[config.mk]
export PLATFORM = asap7
export DESIGN_NAME = oam_dma
export DESIGN_NICKNAME = d
export VERILOG_FILES = /design/src/rtl/oam_dma_pkg.sv /design/src/rtl/oam_dma.sv
export SDC_FILE = /design/constraint.sdc
export NUM_CORES = 1
export LEC_CHECK = 0
export ABC_AREA = 1
export BUFFER_PORTS_ARGS = -buffer_cell BUFx2_ASAP7_75t_R
export CORE_ASPECT_RATIO = 0.8
export CORE_UTILIZATION = 45
export CORNER = TC
export CTS_CLUSTER_SIZE = 25
export DETAILED_ROUTE_END_ITERATION = 12
export GPL_TIMING_DRIVEN = 1
export PLACE_DENSITY = 0.71
export SLEW_MARGIN = 40
export SYNTH_ARGS = -nofsm -noshare
export SYNTH_HDL_FRONTEND = slang
export SYNTH_SLANG_ARGS = --single-unit
[constraint.sdc]
# times in ps, capacitances in fF
create_clock -name I_clock -period 560 [get_ports I_clock]
set_input_delay 84 -clock I_clock [delete_from_list [all_inputs] [get_ports I_clock]]
set_output_delay 84 -clock I_clock [all_outputs]
set_load 2 [all_outputs]
[src/rtl/oam_dma_pkg.sv]
// -----------------------------------------------------------------------------
// oam_dma_pkg
// Shared definitions for the sprite DMA engine.
//   oam_dma_state_t : FSM state encoding (IDLE, HALT, ALIGN, GET, PUT)
//   OAM_DMA_LAST    : byte index of the final transfer beat
//   OAM_DMA_PORT    : default PPU OAM data port address
// -----------------------------------------------------------------------------
package oam_dma_pkg;

  typedef enum logic [2:0] {
    IDLE,
    HALT,
    ALIGN,
    GET,
    PUT
  } oam_dma_state_t;

  localparam logic [7:0]  OAM_DMA_LAST = 8'hFF;
  localparam logic [15:0] OAM_DMA_PORT = 16'h2004;

endpackage

[src/rtl/oam_dma.sv]
// -----------------------------------------------------------------------------
// oam_dma
// Sprite DMA engine. A one-cycle I_start (write to $4014) latches the page
// number, halts the CPU on its next read cycle and then copies 256 bytes from
// $XX00-$XXFF to the OAM data port using alternating get/put bus cycles.
// Get cycles always land on parity-0 cycles of a free-running parity flop.
//
// Ports:
//   I_clock     CPU cycle clock
//   I_reset     asynchronous, active-high reset
//   I_start     one-cycle start pulse (ignored unless idle)
//   I_page      page number, sampled with I_start
//   I_cpu_read  current CPU cycle is a read; the halt may only land on one
//   I_data      bus read data, captured at the end of a get cycle
//   I_dmc_stall (OAM_DMA_DMC_STALL_EN only) defers the upcoming get cycle
//   O_halt      RDY-low request / bus ownership
//   O_busy      transfer pending or active (equals O_halt)
//   O_addr      bus address; holds its last value between strobes
//   O_data      bus write data; doubles as the data latch
//   O_read      get-cycle strobe
//   O_write     put-cycle strobe
//
// Build option: define OAM_DMA_DMC_STALL_EN to add the I_dmc_stall input.
// All outputs are registered: each transition loads the strobes/address for
// the state being entered, so strobes line up with the state register.
// -----------------------------------------------------------------------------
module oam_dma
  import oam_dma_pkg::*;
#(
  parameter int          P_page_width = 8,
  parameter logic [15:0] P_oam_port   = OAM_DMA_PORT
) (
  input  logic                    I_clock,
  input  logic                    I_reset,
  input  logic                    I_start,
  input  logic [P_page_width-1:0] I_page,
  input  logic                    I_cpu_read,
  input  logic [7:0]              I_data,
`ifdef OAM_DMA_DMC_STALL_EN
  input  logic                    I_dmc_stall,
`endif
  output logic                    O_halt,
  output logic                    O_busy,
  output logic [15:0]             O_addr,
  output logic [7:0]              O_data,
  output logic                    O_read,
  output logic                    O_write
);

  oam_dma_state_t          state;
  logic                    parity;   // 0 = get cycle, 1 = put cycle
  logic [P_page_width-1:0] page;
  logic [7:0]              count;
  logic [7:0]              count_next;
  logic [P_page_width+7:0] get_addr;
  logic                    get_ok;
  logic                    go_get;

`ifdef OAM_DMA_DMC_STALL_EN
  // The strobe for a get cycle is registered, so the stall request is taken
  // in the cycle before the would-be get. A refused get becomes a dead
  // parity-0 cycle followed by a parity-1 align cycle: two cycles per stall.
  assign get_ok = ~I_dmc_stall;
`else
  assign get_ok = 1'b1;
`endif

  // Entering GET is only legal when the next cycle has parity 0.
  assign go_get = parity & get_ok;

  // The byte index advances on the put-to-get transition, so the address of
  // the upcoming get must use the incremented value.
  assign count_next = (state == PUT) ? count + 8'd1 : count;
  assign get_addr   = {page, count_next};

  assign O_busy = O_halt;

  // NOTE: every register here is state updated on the clock edge, so all
  // assignments are non-blocking; blocking ones would let later statements
  // see same-cycle values and break the registered-output timing.
  always_ff @(posedge I_clock or posedge I_reset) begin
    if (I_reset) begin
      state   <= IDLE;
      parity  <= 1'b0;
      page    <= '0;
      count   <= '0;
      O_halt  <= 1'b0;
      O_addr  <= '0;
      O_data  <= '0;
      O_read  <= 1'b0;
      O_write <= 1'b0;
    end else begin
      parity  <= ~parity;
      O_read  <= 1'b0;
      O_write <= 1'b0;

      case (state)
        IDLE: begin
          if (I_start) begin
            page   <= I_page;
            count  <= '0;
            state  <= HALT;
            O_halt <= 1'b1;
          end
        end

        // HALT waits for a CPU read cycle; ALIGN always proceeds once the
        // parity allows a get.
        HALT, ALIGN: begin
          if (state == ALIGN || I_cpu_read) begin
            if (go_get) begin
              state  <= GET;
              O_read <= 1'b1;
              O_addr <= 16'(get_addr);
            end else begin
              state <= ALIGN;
            end
          end
        end

        GET: begin
          state   <= PUT;
          O_data  <= I_data;
          O_addr  <= P_oam_port;
          O_write <= 1'b1;
        end

        PUT: begin
          if (count == OAM_DMA_LAST) begin
            state  <= IDLE;
            O_halt <= 1'b0;
          end else begin
            count <= count_next;
            if (go_get) begin
              state  <= GET;
              O_read <= 1'b1;
              O_addr <= 16'(get_addr);
            end else begin
              state <= ALIGN;
            end
          end
        end

        default: begin
          state  <= IDLE;
          O_halt <= 1'b0;
        end
      endcase
    end
  end

endmodule

==> results of run 1 <==
[metrics by stage]
step	cell area [sq um]	worst slack [ps]	util, %	cells	hold slack, ps
2_1_floorplan	38.62	284.6	-	305	54.65
3_3_place_gp	43.01	220.8	54.69	402	56.76
3_5_place_dp	43.42	212.6	55.21	404	56.78
4_1_cts	44.02	207.5	55.97	412	33.52
5_1_grt	44.02	193.0	55.97	412	32.42
6_report	44.02	208.4	55.97	412	35.02
[routing by layer]
layer	global-route usage [%]	vias to the layer above
M1	-	948
M2	17.15	1327
M3	12.82	124
M4	2.069	28
M5	2.236	0
M6	0	0
M7	0	-
[layout by cell type (no fill, tap or decap)]
master	n
NOR2x1	9
XOR2x2	2
INVx4	2
BUFx6f	1
TIEHIx1	47
INVx1	53
NOR3x1	1
INVx3	2
DFFASRHQNx1	47
INVx2	4
OA21x2	3
NAND2x2	3
OR4x1	1
OR2x2	4
NAND3x1	1
OR3x1	1
AND2x2	12
AOI21x1	9
NAND2x1	18
AO21x1	19
AND3x1	9
BUFx12f	1
OAI21x1	41
BUFx2	52
NOR2x2	5
XNOR2x2	1
OAI22x1	6
[state kept, by name, summed over array words and instances (netlist names), 3 cells and up]
| name | cells |
|---|---|
| O_addr | 16 |
| state | 3 |
| page | 8 |
| O_data | 8 |
| count | 8 |
[path summary, 6_finish.rpt]
path / to / slack (ps) / cells after the start
max reg2reg: O_addr[13] / 208 / 7
max: O_addr[13] / 208 / 7
min: O_addr[8] / 35 / 2
min reg2reg: O_addr[11] / 54 / 1
min in group I_clock: O_data[3] / 37 / 2
max in group asynchronous: O_addr[5] / 459 / 3
[power groups by stage]
stage | combinational [uW] | clock [uW] | sequential [uW]
after global placement | 218 | 0 | 151
after detailed placement | 221 | 0 | 152
after floorplan | 185 | 0 | 149
after CTS | 222 | 46.3 | 148
final | 221 | 45.3 | 148
after global routing | 234 | 48.8 | 150
[worst max-delay path: cells and delay by family, from the launching register on]
| family | cells | cell delay [ps] |
|---|---|---|
| AND/OR/NAND/NOR | 4 | 147 |
| flip-flops | 1 | 89 |
| AO/OA/AOI/OAI | 2 | 62 |
| buffers and inverters | 1 | 34 |
[final cells by class]
type	instances	area (sq um)
inverter	58	2.639
clock inverter	3	0.2333
clock buffer	5	0.3645
tap	58	1.691
sequential	47	17.82
multi-input combinational	145	15.38
tie	47	2.056
timing repair buffer	49	3.835
fill	441	34.63
[cells by family after synthesis]
kind of cell | after synthesis | synth area share (%)
AO/OA/AOI/OAI | 78 | 23.70
buffers and inverters | 66 | 9.200
AND/OR/NAND/NOR | 64 | 17.01
flip-flops | 47 | 48.67
XOR/XNOR | 3 | 1.314
other | 1 | 0.1195
==> results.toml, run 1 <==
[synthesis]
synth.distinct_cells = 26
synth_seq_cells = 47
synthCells = 259
ys.warnings.count = 1
synth_top_area_share_pct = 48.67
avgSynthCellArea_sq_um = 0.1414
async_flop_share_pct = 100.0
netlist_top_cells_count = "INVx1, DFFASRHQNx1, OAI21x1"
synthFlopType = "DFFASRHQNx1"
ys_seq_area_share_pct = 48.67
synth.most_common_cell = "INVx1"
synth_top_area_cell = "DFFASRHQNx1"
syn_area_sq_um = 36.61
synth.area.top_cells = "DFFASRHQNx1, OAI21x1, INVx1, AO21x1, NAND2x1"

[worst_setup_path]
startpoint_type = "flip-flop"
crit_slowest_cell = "DFFASRHQNx1"
r2r_start = "state[0]"
critPathRequiredTime_ps = 601
critPathCaptureType = "flip-flop"
crit_path_max_fanout = 15
crit_chain = "NAND2x1, NOR2x1, OAI21x1, NOR2x2, INVx2, AOI21x1, NOR2x1"
crit_top_cell = "NOR2x1"
cp-startpoint = "state[0]"
crit_arrival_ps = 393
path_class = "flip-flop to flip-flop"
slowest_delay_ps = 89

[clock_tree]
hold_buffers = 0
postCtsSetupBuffers = 0
numCtsBuffers = 5
htree_levels = 2
cts_tree = "built"
clockBufferDepth = 2
cts.clk_slew.worst_paths_ps = 47
clk_latency_ps = 57
cts.sinks = 47
root_buffer = "BUFx2"
post_cts_resized = 0

[floorplan]
ios = 48
dieArea_sq_um = 121.7
die_w_microns = 12.08
die_y_microns = 10.07
core_area_sq_um = 78.64
start_util_pct = 46.55
num_rows = 29

[global_route]
grt_pass1_wl_microns = 1102
grt_pass1_vias = 2322
grt_usage_pct = 6.975
overflow = 0
grt_max_degree = 20

[drt]
firstDrtPassIters = 3
wire_per_inst_microns = 1.566
drt-m2-wl_microns = 270
wl_m4_microns = 51
vias = 2427
remaining_drc_errors = 0
top_layer = "M5"
route.m3.wl_microns = 294
ant_nets = 0
drt-vias-per-instance = 5.891
initialDrtViolationCount = 38
wl_microns = 645

[power_and_ir_drop]
power_frac_seq_pct = 35.8
powerDensity_nw_per_um2 = 9414
switching_power_uw = 190.6
peakVddDrop_v = 0.003156
p_sw_share_pct = 45.99
clkPwrFrac_pct = 10.9
p_leak_uw = 0.02891
combPwrFrac_pct = 53.3
power.total_uw = 414.4
power.internal_uw = 223.8

[sta]
period_needed_ps = 351.6
fmax_ghz = 2.844
timing.final.crit_share_pct = 62.79
maxSlewHeadroom_pct = 46.33
final_hold_viol_count = 0
fin_setup_tns_ps = 0
rsz0062_at_grt = "no"
setup_viol = 0
tightestPinTransition_ps = 171.7
finClkSkew_ps = 6.557
slew_violations = 0

[place]
gp_congestion = 0.5364
hpwlAfterDp_microns = 499.5
portBuffers = 47

[run_status]
status = "finished, final reports clean"

[cells_and_area]
area_growth_pct = 20.23
drive_gt1_share_pct = 25.99
diodes = 0
final_nets = 373

[min_path]
hold_class = "primary input to asynchronous set/reset pin"

[run]
max_cap_violations = 0
No activity file was read; power rests on OpenSTA's default activity.
==> inputs of run 2 (changes only) <==
--- a/config.mk
+++ b/config.mk
@@ -5,7 +5,7 @@
 export SDC_FILE = /design/constraint.sdc
 export NUM_CORES = 1
 export LEC_CHECK = 0
-export ABC_AREA = 1
+export ABC_AREA = 0
 export BUFFER_PORTS_ARGS = -buffer_cell BUFx2_ASAP7_75t_R
 export CORE_ASPECT_RATIO = 0.8
 export CORE_UTILIZATION = 45
@@ -13,7 +13,7 @@
 export CTS_CLUSTER_SIZE = 25
 export DETAILED_ROUTE_END_ITERATION = 12
 export GPL_TIMING_DRIVEN = 1
-export PLACE_DENSITY = 0.71
+export PLACE_DENSITY = 0.73
 export SLEW_MARGIN = 40
 export SYNTH_ARGS = -nofsm -noshare
 export SYNTH_HDL_FRONTEND = slang
==> constraint.sdc (replaced) <==
# times in ps, capacitances in fF
create_clock -name I_clock -period 280 [get_ports I_clock]
set_input_delay 42 -clock I_clock [delete_from_list [all_inputs] [get_ports I_clock]]
set_output_delay 42 -clock I_clock [all_outputs]
set_load 2 [all_outputs]
==> run 2 against run 1 <==
  * Fmax increased by 27%
  * Clock skew decreased by 1.4 ps
  * Synthesized cell count decreased by 3.1%
  * Core utilization increased by 1.9 points
  * Wire length increased by 16%
  * Flip-flop and latch count unchanged
  * Total power increased by 140%
  * Largest power group unchanged
  * Register-to-register slack got worse by 200 ps
  * Combinational power increased by 150%
  * Worst hold slack got worse by 28 ps
  * Largest cell class unchanged
  * Critical endpoint is now O_addr[6]
==> results.toml, run 2 <==
[sta]
fin_setup_tns_ps = 0
timing.final.crit_share_pct = 98.63
tightestPinTransition_ps = 82.79
slew_violations = 0
final_hold_viol_count = 0
setup_viol = 0
finClkSkew_ps = 5.127
fmax_ghz = 3.621
period_needed_ps = 276.2
maxSlewHeadroom_pct = 74.13

[cells_and_area]
top_register = "O_addr"
final_cell_mix = "BUFx2, DFFASRHQNx1, TIEHIx1"
drive_gt1_share_pct = 39.19
layout_commonest_cell = "BUFx2"
diodes = 0
multiInputGateArea_sq_um = 16.43
final_nets = 389
nFillCells = 438
post-route-util_pct = 57.87
area_growth_pct = 25.80
largest_reg_flops = 16
seq_area_sq_um = 17.82
finalNonFillerCells = 430

[power_and_ir_drop]
peakVddDrop_v = 0.006205
powerDensity_nw_per_um2 = 20660
p_leak_uw = 0.03318

[synthesis]
synthFlopType = "DFFASRHQNx1"
syn_area_sq_um = 38.03
synth.most_common_cell = "DFFASRHQNx1"
ys_seq_area_share_pct = 46.86
avgSynthCellArea_sq_um = 0.1515
synth.area.top_cells = "DFFASRHQNx1, OA21x2, AO31x2, AO21x1, INVx1"
ys.warnings.count = 1
synth_top_area_cell = "DFFASRHQNx1"
netlist_top_cells_count = "DFFASRHQNx1, INVx1, OA21x2"
synth_seq_cells = 47
async_flop_share_pct = 100.0
synthCells = 251
synth_top_area_share_pct = 46.86
synth.distinct_cells = 32

[floorplan]
die_w_microns = 12.28
num_rows = 30
start_util_pct = 46.00
ios = 48
dieArea_sq_um = 125.5
die_y_microns = 10.22
core_area_sq_um = 82.67

[clock_tree]
cts.clk_slew.worst_paths_ps = 44
numCtsBuffers = 5
cts_tree = "built"
clockBufferDepth = 2
root_buffer = "BUFx2"
htree_levels = 2
cts.sinks = 47
clk_latency_ps = 57

[global_route]
grt_pass1_wl_microns = 1230
overflow = 0
grt_pass1_vias = 2694
grt_max_degree = 44
grt_usage_pct = 7.592

[drt]
remaining_drc_errors = 0
drt-vias-per-instance = 6.414
wl_microns = 749
drt-m2-wl_microns = 285
ant_nets = 0
initialDrtViolationCount = 54
route.m3.wl_microns = 362
vias = 2758
wire_per_inst_microns = 1.742
wl_m4_microns = 81
firstDrtPassIters = 4

[place]
portBuffers = 47
numPlacedInstances = 402
hpwlAfterDp_microns = 549.2
gp_congestion = 0.6025

[worst_setup_path]
crit_chain = "OR5x1, OR4x1, XOR2x2, AO31x2"
critPathRequiredTime_ps = 321
startpoint_type = "flip-flop"
critPathCaptureType = "flip-flop"
crit_slowest_cell = "DFFASRHQNx1"
r2r_start = "count[3]"
path_class = "flip-flop to flip-flop"
crit_buf_inv = 0
cp-startpoint = "count[3]"
crit_arrival_ps = 317
crit_path_max_fanout = 5
slowest_delay_ps = 80
cp_top_family = "simple AND/OR/NAND/NOR gates"

[run]
max_cap_violations = 0

[min_path]
hold_class = "primary input to asynchronous set/reset pin"

[run_status]
status = "finished, final reports clean"
## run 2: cell type report
cell class	count	share of cell area, %
Tap cell	60	3.657
Clock inverter	1	0.1524
Inverter	41	3.810
Multi-Input combinational cell	139	34.35
Sequential cell	47	37.24
Tie cell	47	4.297
Timing Repair Buffer	88	14.93
Clock buffer	7	1.554
## run 2: where the power goes
group          internal [uW]  leakage, uW  switching, uW
registers                285      0.00802           44.6
logic                    260       0.0242            289
clock network           46.7     0.000964           63.7
## run 2: cells by family after synthesis
logic type | count (synthesis) | share of synthesized area, %
xor gates and xnor gates | 4 | 1.687
buffers and inverters | 64 | 9.854
and+or+nand+nor | 43 | 10.28
other | 1 | 0.1150
DFF | 47 | 46.86
AOI/OAI and AO/OA | 92 | 31.21
## run 2: routing by layer
layer	vias up	GRT usage [%]	share of wire [%]
M1	1046	-	-
M2	1509	17.62	38
M3	177	14.67	48
M4	26	2.937	11
M5	0	1.959	2.5
M6	0	0	0
M7	-	0	0
## run 2: final timing paths
check | end | slack [ps] | depth (start not counted)
hold / removal | page[3] | 7 | 3
max in group asynchronous | count[6] | 166 | 5
setup reg to reg | O_addr[6] | 4 | 4
hold reg to reg | parity | 59 | 0
setup / recovery | O_addr[6] | 4 | 4
min in group I_clock | page[7] | 15 | 3
## run 2: metrics by stage
| stage | total power [uW] | hold WS, ps | cell area, sq um | setup slack, ps |
|---|---|---|---|---|
| floorplan | 775.3 | 52.67 | 40.04 | 5.570 |
| global placement | 866.5 | 58.07 | 45.07 | 14.96 |
| detailed placement | 874.8 | 58.83 | 45.50 | 10.32 |
| CTS | 984.6 | 7.735 | 47.56 | 3.291 |
| global route | 1026 | 6.829 | 47.84 | -0.5646 |
| finish | 988.5 | 7.081 | 47.84 | 3.837 |
## run 2: what timing repair did
item	CTS	global route
endpoints found under the hold margin	31	0
hold buffers	17	0
setup buffers	0	3
gates resized for setup	0	1
endpoints found under the setup margin	0	7
## run 2: worst min-delay path, stage by stage
cell   delay, ps
BUFx2         15
BUFx2         18
INVx2         28
==> inputs of run 3 (changes only) <==
--- a/config.mk
+++ b/config.mk
@@ -5,7 +5,7 @@
 export SDC_FILE = /design/constraint.sdc
 export NUM_CORES = 1
 export LEC_CHECK = 0
-export ABC_AREA = 0
+export ABC_AREA = 1
 export BUFFER_PORTS_ARGS = -buffer_cell BUFx2_ASAP7_75t_R
 export CORE_ASPECT_RATIO = 0.8
 export CORE_UTILIZATION = 45
@@ -18,3 +18,4 @@
 export SYNTH_ARGS = -nofsm -noshare
 export SYNTH_HDL_FRONTEND = slang
 export SYNTH_SLANG_ARGS = --single-unit
+export TNS_END_PERCENT = 100
==> run 3 against run 2 <==
  * Total power is 10% lower
  * Sequential share of layout area grew 0.94 points
  * Clock-buffer cell count is the same
  * Clock skew down 0.10 ps
  * Core utilization is 1.5 points higher
  * Sequential power decreased by 12%
==> results.toml, run 3 (synthesized netlist as in run 1, its figures left out) <==
[run_status]
status = "finished, final reports clean"

[floorplan]
die_y_microns = 10.07
dieArea_sq_um = 121.7
die_w_microns = 12.08
core_area_sq_um = 78.64
ios = 48
start_util_pct = 46.55
num_rows = 29

[power_and_ir_drop]
power_frac_seq_pct = 32.8
combPwrFrac_pct = 55.2
power.total_uw = 886.3
powerDensity_nw_per_um2 = 19000
clkPwrFrac_pct = 12.0
power.internal_uw = 502.0
switching_power_uw = 384.2
peakVddDrop_v = 0.006009
p_sw_share_pct = 43.35
p_leak_uw = 0.03346

[place]
portBuffers = 47
postPlaceCellArea_sq_um = 44.94
numPlacedInstances = 419
gp_congestion = 0.5278
hpwlAfterDp_microns = 533.8

[cells_and_area]
finalNonFillerCells = 438
drive_gt1_share_pct = 31.05
top_register = "O_addr"
layout_commonest_cell = "BUFx2"
area_growth_pct = 27.44
largest_reg_flops = 16
multiInputGateArea_sq_um = 15.38
nFillCells = 451
final_cell_mix = "BUFx2, INVx1, DFFASRHQNx1, TIEHIx1, OAI21x1"
stdcell_area_sq_um = 46.66
final_nets = 400
seq_area_sq_um = 17.82
diodes = 0

[drt]
initialDrtViolationCount = 78
firstDrtPassIters = 3
drt-vias-per-instance = 5.831
ant_nets = 0
route.m3.wl_microns = 308
wl_microns = 676
wl_m4_microns = 63
remaining_drc_errors = 0
drt-m2-wl_microns = 278
wire_per_inst_microns = 1.543
vias = 2554

[sta]
setup_viol = 0
tightestPinTransition_ps = 65.14
final_hold_viol_count = 0
fmax_ghz = 3.730
rsz0062_at_grt = "no"
whs_ps = 5.650
timing.final.crit_share_pct = 95.76
maxSlewHeadroom_pct = 79.64
finClkSkew_ps = 5.025
slew_violations = 0
period_needed_ps = 268.1
fin_setup_tns_ps = 0

[clock_tree]
cts.clk_slew.worst_paths_ps = 41
clockBufferDepth = 2
cts.sinks = 47
cts_tree = "built"
numCtsBuffers = 5
htree_levels = 2
clk_latency_ps = 56
root_buffer = "BUFx2"
post_cts_resized = 0

[worst_setup_path]
cp.depth = 8
crit_path_max_fanout = 10
reg2reg_depth = 8
startpoint_type = "flip-flop"
r2r-end = "O_addr[6]"
crit_arrival_ps = 308
crit_chain = "NAND2x1, NOR2x1, BUFx3, INVx2, NAND2x1, OAI21x1, OAI21x1, NAND2x1"
cp_top_family = "flip-flops"
critPathCaptureType = "flip-flop"
r2r_setup_slack_ps = 12
path_class = "flip-flop to flip-flop"
critPathRequiredTime_ps = 320
crit_slowest_cell = "DFFASRHQNx1"
crit_buf_inv = 2
r2r_start = "state[1]"
slowest_delay_ps = 86
crit_top_cell = "NAND2x1"

[global_route]
grt_pass1_wl_microns = 1116
grt_pass1_vias = 2366
overflow = 0
grt_max_degree = 20
grt_usage_pct = 7.091

[min_path]
hold_class = "primary input to asynchronous set/reset pin"

[run]
max_cap_violations = 0
==> run 3: cell count changes in the layout (fill, tap and decap cells not counted), moves of 5 or more <==
cell      previous run  this run
AOI221x1             7         0
OR3x1                9         1
AND2x2               3        12
AO31x2               8         0
NOR2x1               3         9
AO221x1             10         0
INVx1               39        53
BUFx3               20        15
AOI21x1              3         9
AND3x1               3         9
BUFx2               69        61
OAI21x1              8        41
NOR2x2               0         5
OA21x2              25         3
==> run 3: worst reg2reg max path, stage delays in order, from the launching register on <==
cell and delay [ps]:
DFFASRHQNx1 86, NAND2x1 23, NOR2x1 18, BUFx3 35
INVx2 31, NAND2x1 19, OAI21x1 14, OAI21x1 15
NAND2x1 12
==> run 3: area by class of cell <==
class	count	area share [%]
inverters	58	5.656
flip-flops and latches	47	38.19
multi-input cells	145	32.97
repair buffers	76	13.56
clock buffers	7	1.594
well taps	58	3.625
tie cells	47	4.406
==> run 3: through the flow <==
step           utilization, %  setup slack [ps]
2_1_floorplan               -             4.611
3_3_place_gp            56.51             7.267
3_5_place_dp            57.14            0.6142
4_1_cts                 59.03             5.836
5_1_grt                 59.33             1.964
6_report                59.33             11.88
==> run 3: metal layers <==
metal  global-route usage (%)  vias up  share of wire, %
M1                          -     1001                 -
M3                      12.61      113                46
M7                          0        -                 0
M2                      17.70     1408                41
M6                          0        0                 0
M5                      2.446        0               3.8
M4                      2.230       32               9.3
==> run 3: repair_timing <==
item | in CTS | in global routing
endpoints found under the hold margin | 17 | 0
setup endpoints to repair | 5 | 11
hold buffers | 9 | 0
setup buffers | 1 | 2
pin swaps | 0 | 1
==> run 3: power by group through the flow <==
stage	combinational, uW	clock, uW	sequential, uW
CTS	487	108	291
floorplan	370	0	298
detailed placement	483	0	298
global route	515	113	294
finish	490	106	290
global placement	476	0	296
==> run 3: how the worst max path moves through the flow <==
| stage | startpoint | endpoint | slack, ps |
|---|---|---|---|
| after floorplan | count[1] | O_addr[0] | 5 |
| after global placement | count[3] | O_addr[15] | 7 |
| after detailed placement | count[3] | O_addr[15] | 0.6 |
| after CTS | count[1] | O_addr[10] | 6 |
| after global routing | state[1] | O_addr[6] | 2 |
| final | state[1] | O_addr[6] | 12 |
